==> src/rtl/float_type_stats_pkg.sv <==
// Shared definitions for the float-class statistics block: one-hot class
// codes (the classifier uses the same values), FSM states and result selects.
package float_type_stats_pkg;

    localparam int NUM_CLASSES = 5;

    localparam logic [4:0] FT_ZERO      = 5'b00001;
    localparam logic [4:0] FT_NORMAL    = 5'b00010;
    localparam logic [4:0] FT_SUBNORMAL = 5'b00100;
    localparam logic [4:0] FT_INF       = 5'b01000;
    localparam logic [4:0] FT_NAN       = 5'b10000;

    typedef enum logic [1:0] {
        ST_IDLE    = 2'd0,
        ST_COLLECT = 2'd1,
        ST_REPORT  = 2'd2
    } state_t;

    localparam logic [2:0] RD_ZERO      = 3'd0;
    localparam logic [2:0] RD_NORMAL    = 3'd1;
    localparam logic [2:0] RD_SUBNORMAL = 3'd2;
    localparam logic [2:0] RD_INF       = 3'd3;
    localparam logic [2:0] RD_NAN       = 3'd4;
    localparam logic [2:0] RD_ERR       = 3'd5;
    localparam logic [2:0] RD_SAMPLE    = 3'd6;

endpackage

==> src/rtl/float_type_stats_sat_counter.sv <==
// Saturating up-counter with synchronous clear; sticks at all-ones.
module float_type_stats_sat_counter #(
    parameter int W = 16
) (
    input  logic         clk,
    input  logic         reset,
    input  logic         clr,
    input  logic         inc,
    output logic [W-1:0] cnt
);

    // Count up on inc until all-ones; clear has priority over increment.
    // NOTE: sequential state uses non-blocking assignments so every flop samples pre-edge values.
    always_ff @(posedge clk or posedge reset) begin
        if (reset) begin
            cnt <= '0;
        end else if (clr) begin
            cnt <= '0;
        end else if (inc && (cnt != '1)) begin
            cnt <= cnt + W'(1);
        end
    end

endmodule

==> src/rtl/float_type_stats.sv <==
// Per-frame tally of IEEE-754 class codes from the float classifier stream,
// with malformed-code counting and first-NaN capture.
module float_type_stats
    import float_type_stats_pkg::*;
#(
    parameter int CNT_W     = 16,
    parameter int FRAME_LEN = 16
) (
    input  logic             clk,
    input  logic             reset,
    input  logic             start,
    input  logic             in_valid,
    output logic             in_ready,
    input  logic [31:0]      num,
    input  logic [4:0]       float_type,
    output logic             busy,
    output logic             done,
    input  logic [2:0]       rd_sel,
    output logic [CNT_W-1:0] rd_data,
    output logic             nan_seen,
    output logic [31:0]      first_nan
);

    localparam int SW = $clog2(FRAME_LEN + 1);
    localparam logic [SW-1:0] LAST_IDX = SW'(FRAME_LEN - 1);

    state_t           state;
    logic [SW-1:0]    sample_cnt;
    logic [CNT_W-1:0] class_cnt [NUM_CLASSES];
    logic [CNT_W-1:0] err_cnt;
    logic [CNT_W-1:0] sample_ext;
    logic             accept;
    logic             clr;
    logic             legal;

    assign in_ready = (state == ST_COLLECT);
    assign busy     = (state == ST_COLLECT);
    assign done     = (state == ST_REPORT);
    assign accept   = in_valid && (state == ST_COLLECT);
    assign clr      = start && (state == ST_IDLE);
    assign legal    = $onehot(float_type);

    // Frame sequencing: IDLE waits for start, COLLECT counts accepts, REPORT lasts one cycle.
    always_ff @(posedge clk or posedge reset) begin
        if (reset) begin
            state <= ST_IDLE;
        end else begin
            case (state)
                ST_IDLE:    if (start) state <= ST_COLLECT;
                ST_COLLECT: if (accept && (sample_cnt == LAST_IDX)) state <= ST_REPORT;
                ST_REPORT:  state <= ST_IDLE;
                default:    state <= ST_IDLE;
            endcase
        end
    end

    // Samples accepted in the current frame; frame length bounds it, so no saturation.
    always_ff @(posedge clk or posedge reset) begin
        if (reset) begin
            sample_cnt <= '0;
        end else if (clr) begin
            sample_cnt <= '0;
        end else if (accept) begin
            sample_cnt <= sample_cnt + SW'(1);
        end
    end

    // Latch the operand of the first NaN accepted in the frame.
    always_ff @(posedge clk or posedge reset) begin
        if (reset) begin
            nan_seen  <= 1'b0;
            first_nan <= '0;
        end else if (clr) begin
            nan_seen  <= 1'b0;
            first_nan <= '0;
        end else if (accept && (float_type == FT_NAN) && !nan_seen) begin
            nan_seen  <= 1'b1;
            first_nan <= num;
        end
    end

    // One saturating counter per class; a class counts only on its exact one-hot code.
    for (genvar i = 0; i < NUM_CLASSES; i++) begin : g_class
        localparam logic [4:0] CODE = 5'(1 << i);
        float_type_stats_sat_counter #(.W(CNT_W)) u_cnt (
            .clk   (clk),
            .reset (reset),
            .clr   (clr),
            .inc   (accept && (float_type == CODE)),
            .cnt   (class_cnt[i])
        );
    end

    float_type_stats_sat_counter #(.W(CNT_W)) u_err_cnt (
        .clk   (clk),
        .reset (reset),
        .clr   (clr),
        .inc   (accept && !legal),
        .cnt   (err_cnt)
    );

    // Fit sample_cnt into the result width: zero-extend or keep the low bits.
    if (SW >= CNT_W) begin : g_trunc
        assign sample_ext = sample_cnt[CNT_W-1:0];
    end else begin : g_ext
        assign sample_ext = {{(CNT_W - SW){1'b0}}, sample_cnt};
    end

    // Result read-back mux, combinational from rd_sel.
    // NOTE: default assignment first so no path leaves rd_data unassigned (no latch).
    always_comb begin
        rd_data = '0;
        case (rd_sel)
            RD_ZERO:      rd_data = class_cnt[0];
            RD_NORMAL:    rd_data = class_cnt[1];
            RD_SUBNORMAL: rd_data = class_cnt[2];
            RD_INF:       rd_data = class_cnt[3];
            RD_NAN:       rd_data = class_cnt[4];
            RD_ERR:       rd_data = err_cnt;
            RD_SAMPLE:    rd_data = sample_ext;
            default:      rd_data = '0;
        endcase
    end

endmodule
==> config.mk <==
export PLATFORM = asap7
export DESIGN_NAME = float_type_stats
export DESIGN_NICKNAME = d
export VERILOG_FILES = /design/src/rtl/float_type_stats_pkg.sv /design/src/rtl/float_type_stats_sat_counter.sv /design/src/rtl/float_type_stats.sv
export SDC_FILE = /design/constraint.sdc
export NUM_CORES = 1
export LEC_CHECK = 0
export BUFFER_PORTS_ARGS = -buffer_cell BUFx2_ASAP7_75t_R
export CORE_MARGIN = 2
export CORE_UTILIZATION = 35
export CORNER = TC
export CTS_BUF_LIST = BUFx4_ASAP7_75t_R BUFx8_ASAP7_75t_R
export CTS_CLUSTER_DIAMETER = 10
export DETAILED_ROUTE_END_ITERATION = 10
export PLACE_DENSITY = 0.53
export SKIP_CTS_REPAIR_TIMING = 1
export SLEW_MARGIN = 20
export SYNTH_ARGS = -nofsm -noshare
export SYNTH_HDL_FRONTEND = slang
export SYNTH_SLANG_ARGS = --single-unit
==> constraint.sdc <==
# times in ps, capacitances in fF
create_clock -name clk -period 550 [get_ports clk]
set_input_delay 165 -clock clk [delete_from_list [all_inputs] [get_ports clk]]
set_output_delay 165 -clock clk [all_outputs]
set_load 5 [all_outputs]
==> results.json, run 1 <==
{
  "layout_common_cells": "DFFASRHQNx1, TIEHIx1, INVx1",
  "p_sw_share_pct": 38.3,
  "synth_area_per_cell_um2": 0.140,
  "critical_path_arrival_ps": 375,
  "power.switching_uw": 308,
  "dieArea_um2": 520,
  "fp.dieH_um": 22.8,
  "root_buffer": "BUFx4",
  "grt_pass1_vias": 8292,
  "slowest_stage": "OR3x1",
  "period_minus_slack_ps": 540,
  "cpLargestDelayFamily": "buffers and inverters",
  "vias_per_cell": 7.67,
  "final.setup_skew_ps": 5.35,
  "syn_to_final_growth_pct": 15.0,
  "syn_area_um2": 124,
  "clock_latency_ps": 82,
  "ys_top_cells_by_area": "DFFASRHQNx1, AND3x1, OR3x1, AO21x1, OAI22x1",
  "yosys.area.top_type": "DFFASRHQNx1",
  "crit_type": "input pin to output port",
  "drc": 0,
  "worst_pin_slew_ps": 219,
  "seq_power_share_pct": 37.9,
  "pre_cts_ws_ps": 11.1,
  "synth_top_area_share_pct": 41.6,
  "ys_ff_latch": 136,
  "comb_power_share_pct": 30.5,
  "stdcell_count": 1243,
  "grt_max_degree": 87,
  "power.leakage_nw": 104,
  "rsz0062_at_grt": "no",
  "nNetsFinal": 1137,
  "vias": 9528,
  "overflow": 0,
  "setup_viol": 0,
  "cts_num_sinks": 136,
  "num_io_pins": 96,
  "critPathMaxFanout": 12,
  "cts_made_buffers": 17,
  "power_density_nw_per_um2": 5660,
  "period_share_pct": 98.2,
  "setup_slack_ps": 9.71,
  "cts_max_path_buffers": 2,
  "p_int_uw": 497,
  "slew_headroom_pct": 31.6,
  "diodes": 0,
  "fin_util_pct": 40.8,
  "crit_path_end_kind": "output port",
  "htree_levels": 4,
  "drv_slew": 0,
  "required_ps": 385,
  "port_buffers": 95,
  "gp_congestion": 0.568,
  "track_usage_pct": 7.31,
  "start_util_pct": 35.5,
  "dp_hpwl_mm": 2.41,
  "dp.cells": 1212,
  "grt_pass1_wl_mm": 4.87,
  "ir_drop_uv": 1610,
  "synth.distinct_cells": 39,
  "final_antenna_net_count": 0,
  "crit_chain": "BUFx2 -> INVx1 -> OR3x1 -> BUFx6f -> OA222x2 -> NAND2x1 -> BUFx2",
  "power.share.clock_pct": 31.6,
  "cpPeakStageDelay_ps": 44,
  "drive_gt1_share_pct": 24.3,
  "finalHoldViolCount": 0,
  "hold_path.class": "register to register",
  "ys_seq_area_share_pct": 41.6,
  "crit_path_frequent_cell": "BUFx2",
  "wl_per_cell_um": 2.60,
  "tns_ps": 0,
  "status": "finished, final reports clean",
  "clk_pin_slew_ps": 16,
  "start_kind": "input pin",
  "synth_cells": 887,
  "tritoncts": "built",
  "drtIter0Drc": 247,
  "die_w_um": 22.8,
  "maxCapViolCount": 0,
  "fmax_ghz": 1.85,
  "coreArea_um2": 349,
  "first_pass_iters": 4,
  "rows": 69,
  "crit_buf_inv": 4,
  "yosysWarningCount": 1,
  "wl_mm": 3.23,
  "final.fill_count": 1813
}
[synth_stat cells]
cell type	count
AND2x2	34
AND3x1	79
AND4x1	14
AND5x1	8
AO211x2	2
AO21x1	63
AO221x1	11
AO31x2	7
AO32x1	2
AOI211x1	5
AOI21x1	19
AOI221x1	2
BUFx12f	1
BUFx2	49
BUFx3	9
BUFx4f	1
BUFx6f	2
DFFASRHQNx1	136
INVx1	101
NAND2x1	25
NAND3x1	1
NOR2x1	33
NOR2x2	1
NOR3x1	11
OA211x2	17
OA21x2	18
OA222x2	4
OA22x2	4
OAI21x1	31
OAI22x1	36
OR2x2	14
OR3x1	71
OR4x1	37
OR4x2	1
OR5x1	17
OR5x2	2
TIEHIx1	1
XNOR2x2	11
XOR2x2	7
[cell type report]
class	count	area, um2	share of cell area [%]
Sequential cell	136	51.6	36.2
Tap cell	138	4.02	2.83
Clock inverter	7	0.510	0.358
Clock buffer	24	3.98	2.79
Multi-Input combinational cell	587	62.8	44.1
Inverter	101	4.46	3.13
Tie cell	136	5.95	4.18
Timing Repair Buffer	114	9.17	6.44
[power by group through the flow]
| stage | combinational [mW] | clock, mW | sequential [mW] |
|---|---|---|---|
| finish | 0.246 | 0.254 | 0.305 |
| global placement | 0.247 | 0 | 0.310 |
| CTS | 0.248 | 0.261 | 0.305 |
| global route | 0.259 | 0.271 | 0.309 |
| floorplan | 0.216 | 0 | 0.288 |
| detailed placement | 0.247 | 0 | 0.310 |
[worst paths after layout]
path                                         start                      end  slack [ps]  cells past startpoint
max                                      rd_sel[0]               rd_data[4]          10                      7
min in group asynchronous                    reset  g_class[3].u_cnt.cnt[7]         108                      2
min reg2reg                               nan_seen                 nan_seen          62                      1
max reg2reg                g_class[1].u_cnt.cnt[1]  g_class[1].u_cnt.cnt[7]         168                      5
min                                       nan_seen                 nan_seen          62                      1
max in group asynchronous                    reset            sample_cnt[0]         294                      3
[cell families (layout without fill, tap and decap cells)]
| family | count (synthesis) | count (layout) | synth area share, % |
|---|---|---|---|
| compound gates | 221 | 221 | 21.7 |
| xor+xnor | 18 | 18 | 2.33 |
| buf+inv | 163 | 246 | 7.63 |
| flops | 136 | 136 | 41.6 |
| other cells | 1 | 136 | 0.0353 |
| simple gates | 348 | 348 | 26.6 |
[state kept, by name, summed over array words and instances (netlist names)]
register	count
g_class.u_cnt.cnt	80
first_nan	32
u_err_cnt.cnt	16
sample_cnt	5
state	2
nan_seen	1
[metrics by stage]
stage | hold slack (ps) | power [mW] | instance area [um2]
after global placement | 61.8 | 0.557 | 138
final | 61.7 | 0.806 | 142
after global routing | 63.7 | 0.838 | 142
after CTS | 62.5 | 0.814 | 142
after detailed placement | 62.9 | 0.557 | 138
after floorplan | 59.3 | 0.504 | 130
[routing by layer]
metal	global-route usage, %	vias to the layer above	wire length [um]
M4	1.80	102	226
M3	13.8	530	1530
M1	-	3464	-
M6	0	0	0
M5	2.20	0	120
M2	17.9	5432	1350
M7	0	-	0
(Power assumes the default switching activity.)
==> run 2, diff against run 1 <==
Settings changed: SETUP_SLACK_MARGIN from default to 10.0.
==> run 2 against run 1 <==
Combinational power hardly changed. Clock power about the same. Largest cell class unchanged. Count of clock-buffer cells in the layout unchanged. Critical endpoint unchanged. Worst setup slack improved by 10 ps.
==> results.json, run 2 (same netlist as run 1, synthesis figures left out) <==
{
  "num_io_pins": 96,
  "worst_pin_slew_ps": 219,
  "hold_path.class": "register to register",
  "rows": 69,
  "status": "finished, final reports clean",
  "clk_pin_slew_ps": 16,
  "cts_num_sinks": 136,
  "tritoncts": "built",
  "die_w_um": 22.8,
  "fin_area_um2": 142,
  "largest_reg_flops": 80,
  "p_sw_share_pct": 38.3,
  "setup_slack_ps": 19.8,
  "overflow": 0,
  "period_minus_slack_ps": 530,
  "final.setup_skew_ps": 5.35,
  "power.total_uw": 806,
  "vias_per_cell": 7.67,
  "dieArea_um2": 520,
  "crit_buf_inv": 4,
  "placed_area_um2": 138,
  "first_pass_iters": 4,
  "slowest_stage": "OR3x1",
  "vias": 9528,
  "holdWs_ps": 61.7,
  "fmax_ghz": 1.89,
  "fin_util_pct": 40.8,
  "fp.dieH_um": 22.8,
  "critical_path_arrival_ps": 365,
  "power.share.clock_pct": 31.6,
  "seq_power_share_pct": 37.9,
  "setup_viol": 0,
  "reg.largest.list": "g_class.u_cnt.cnt (80), first_nan (32), u_err_cnt.cnt (16)",
  "diodes": 0,
  "rsz0062_at_grt": "no",
  "grt_pass1_vias": 8292,
  "root_buffer": "BUFx4",
  "drtIter0Drc": 247,
  "drv_slew": 0,
  "m2Wirelength_mm": 1.35,
  "wl_mm": 3.23,
  "slew_headroom_pct": 31.6,
  "cpPeakStageDelay_ps": 40,
  "power_density_nw_per_um2": 5660,
  "crit_type": "input pin to output port",
  "finalHoldViolCount": 0,
  "power.switching_uw": 308,
  "final_antenna_net_count": 0,
  "grt_max_degree": 87,
  "coreArea_um2": 349,
  "htree_levels": 4,
  "tns_ps": 0,
  "critPathMaxFanout": 12,
  "maxUsedRoutingLayer": "M5",
  "gp_congestion": 0.568,
  "pre_cts_ws_ps": 11.1,
  "drive_gt1_share_pct": 24.3,
  "cts_made_buffers": 17,
  "crit_path_frequent_cell": "BUFx2",
  "comb_power_share_pct": 30.5,
  "start_kind": "input pin",
  "required_ps": 385,
  "crit_path_end_kind": "output port",
  "crit_chain": "BUFx2 -> INVx2 -> OR3x1 -> BUFx6f -> OA222x2 -> NAND2x1 -> BUFx2",
  "cpLargestDelayFamily": "buffers and inverters",
  "dp_hpwl_mm": 2.41,
  "power.leakage_nw": 104,
  "stdcell_count": 1243,
  "grt_pass1_wl_mm": 4.87,
  "wl_m4_um": 226,
  "top_register": "g_class.u_cnt.cnt",
  "wl_per_cell_um": 2.60,
  "period_share_pct": 96.4,
  "p_int_uw": 497,
  "ir_drop_uv": 1610,
  "maxCapViolCount": 0,
  "cts_max_path_buffers": 2,
  "drc": 0,
  "port_buffers": 95,
  "start_util_pct": 35.5,
  "track_usage_pct": 7.31,
  "nNetsFinal": 1137,
  "wl_m3_mm": 1.53,
  "layout_common_cells": "DFFASRHQNx1, TIEHIx1, INVx1",
  "dp.cells": 1212,
  "syn_to_final_growth_pct": 15.0,
  "clock_latency_ps": 82
}
run 2: changes by cell type in the layout (fill, tap and decap cells not counted):
cell	before	now
INVx1	100	99
INVx2	0	1
run 2: cell type report:
cell class,count,area (um2)
fillers,1812,207
inverters,101,4.48
multi-input cells,587,62.8
well taps,138,4.02
flip-flops and latches,136,51.6
tie cells,136,5.95
repair buffers,114,9.17
clock buffers,24,3.98
clock inverters,7,0.510
run 2: path summary, 6_finish.rpt:
check	start	endpoint	slack, ps	depth (start not counted)
max	rd_sel[0]	rd_data[4]	20	7
min	nan_seen	nan_seen	62	1
max reg2reg	g_class[1].u_cnt.cnt[1]	g_class[1].u_cnt.cnt[7]	168	5
min reg2reg	nan_seen	nan_seen	62	1
max in group asynchronous	reset	sample_cnt[0]	294	3
min in group asynchronous	reset	g_class[3].u_cnt.cnt[7]	108	2
run 2: power by group through the flow:
stage | Clock (mW) | Sequential, mW | Combinational, mW
after CTS | 0.261 | 0.305 | 0.248
final | 0.254 | 0.305 | 0.246
after detailed placement | 0 | 0.310 | 0.247
after global routing | 0.271 | 0.309 | 0.259
after floorplan | 0 | 0.288 | 0.216
after global placement | 0 | 0.310 | 0.247
run 2: per-layer routing:
metal / vias to the layer above / global-route usage, %
M7: - / 0
M6: 0 / 0
M4: 102 / 1.80
M3: 530 / 13.8
M5: 0 / 2.20
M1: 3464 / -
M2: 5432 / 17.9
==> run 3, diff against run 2 <==
Settings changed: CORE_MARGIN 2 to default, CORE_UTILIZATION 35 to 38, PLACE_DENSITY 0.53 to 0.56.
==> run 3 against run 2 <==
Final cell count shrank 0.48%. Sequential share of layout area grew 0.13 points. Clock power shrank 4%. First-iteration DRC count grew 24%. Flip-flop and latch count is the same. Global-route usage grew 1.9 points. Core utilization grew 3.5 points. Die area shrank 23%. Wire length shrank 5.0%.
==> results.json, run 3 (same netlist as run 1, synthesis figures left out) <==
{
  "status": "finished, final reports clean",
  "required_ps": 385,
  "tns_ps": 0,
  "diodes": 0,
  "drtIter0Drc": 307,
  "maxCapViolCount": 0,
  "start_util_pct": 38.6,
  "num_io_pins": 96,
  "wl_per_cell_um": 2.48,
  "crit_type": "input pin to output port",
  "drive_gt1_share_pct": 24.5,
  "largest_reg_flops": 80,
  "grt_max_degree": 73,
  "clk_pin_slew_ps": 17,
  "cts_made_buffers": 17,
  "fp.dieH_um": 20.1,
  "critical_path_arrival_ps": 369,
  "reg.largest.list": "g_class.u_cnt.cnt (80), first_nan (32), u_err_cnt.cnt (16)",
  "finalHoldViolCount": 0,
  "first_pass_iters": 4,
  "cts_num_sinks": 136,
  "track_usage_pct": 9.21,
  "pre_cts_ws_ps": 9.87,
  "top_register": "g_class.u_cnt.cnt",
  "seq_area_um2": 51.6,
  "rows": 66,
  "vias_per_cell": 7.68,
  "fin_area_um2": 142,
  "rsz0062_at_grt": "no",
  "placed_area_um2": 138,
  "period_share_pct": 97.1,
  "dp_hpwl_mm": 2.27,
  "grt_pass1_vias": 8498,
  "syn_to_final_growth_pct": 14.6,
  "hold_path.class": "register to register",
  "power_density_nw_per_um2": 5600,
  "coreArea_um2": 320,
  "crit_path_end_kind": "output port",
  "setup_viol": 0,
  "multi_input_area_um2": 62.8,
  "slowest_stage": "BUFx3",
  "dieArea_um2": 402,
  "gp_congestion": 0.572,
  "nNetsFinal": 1137,
  "final_antenna_net_count": 0,
  "cpPeakStageDelay_ps": 36,
  "critPathMaxFanout": 11,
  "setup_slack_ps": 15.7,
  "layout_common_cells": "DFFASRHQNx1, TIEHIx1, INVx1",
  "wl_mm": 3.07,
  "crit_chain": "BUFx2 -> INVx2 -> OR3x1 -> BUFx3 -> OAI22x1 -> OR3x1 -> BUFx2",
  "slew_headroom_pct": 29.3,
  "period_minus_slack_ps": 534,
  "worst_pin_slew_ps": 226,
  "cts_max_path_buffers": 2,
  "fmax_ghz": 1.87,
  "die_w_um": 20.1,
  "power.leakage_nw": 104,
  "final.fill_count": 1704,
  "start_kind": "input pin",
  "root_buffer": "BUFx4",
  "grt_pass1_wl_mm": 4.66,
  "port_buffers": 95,
  "clock_latency_ps": 81,
  "drv_slew": 0,
  "vias": 9504,
  "final.setup_skew_ps": 5.50,
  "ir_drop_uv": 1850,
  "overflow": 0,
  "drc": 0,
  "tritoncts": "built",
  "htree_levels": 4
}
## run 3: cell types whose count changed in the layout (fill, tap and decap cells not counted), moves of 3 or more
cell | before | now
BUFx8 | 21 | 18
INVx2 | 1 | 5
INVx3 | 7 | 2
INVx4 | 1 | 4
## run 3: final cells by class
cell class,instances,area share (%)
flip-flops and latches,136,36.3
multi-input cells,587,44.2
clock inverters,8,0.411
repair buffers,114,6.38
inverters,101,3.16
clock buffers,23,2.58
well taps,132,2.71
tie cells,136,4.19
## run 3: worst max-delay path, delay by kind of cell
kind,cells,cell delay (ps)
buffers and inverters,4,111
AND/OR/NAND/NOR,2,61
AO/OA/AOI/OAI,1,21
## run 3: power by group
part	total (mW)	switching [mW]	internal, mW
logic	0.244	0.138	0.106
registers	0.306	0.0569	0.249
clock network	0.245	0.114	0.131
total	0.795	0.309	0.486
## run 3: routing by layer
metal | part of all wire, % | track usage [%] | vias up | routed length, um
M1 | - | - | 3464 | -
M2 | 40 | 22.0 | 5441 | 1220
M3 | 49 | 18.0 | 499 | 1500
M4 | 7.8 | 2.56 | 100 | 240
M5 | 3.2 | 2.57 | 0 | 98
M6 | 0 | 0 | 0 | 0
M7 | 0 | 0 | - | 0
## run 3: through the flow
stage	hold slack, ps	instances	util, %	power, mW
global route	64.7	1237	44.3	0.822
detailed placement	62.4	1206	43.0	0.554
finish	61.5	1237	44.3	0.795
CTS	62.0	1237	44.3	0.798
floorplan	59.3	1022	-	0.504
global placement	61.1	1206	43.0	0.554
## run 3: final timing paths
check                                        start                  endpoint  slack [ps]  cells after the start
min                                       nan_seen                  nan_seen          62                      1
min reg2reg                               nan_seen                  nan_seen          62                      1
max                                      rd_sel[2]               rd_data[14]          16                      7
max reg2reg                g_class[1].u_cnt.cnt[1]   g_class[1].u_cnt.cnt[7]         170                      5
min in group asynchronous                    reset  g_class[3].u_cnt.cnt[12]         108                      2
max in group asynchronous                    reset   g_class[3].u_cnt.cnt[3]         317                      3
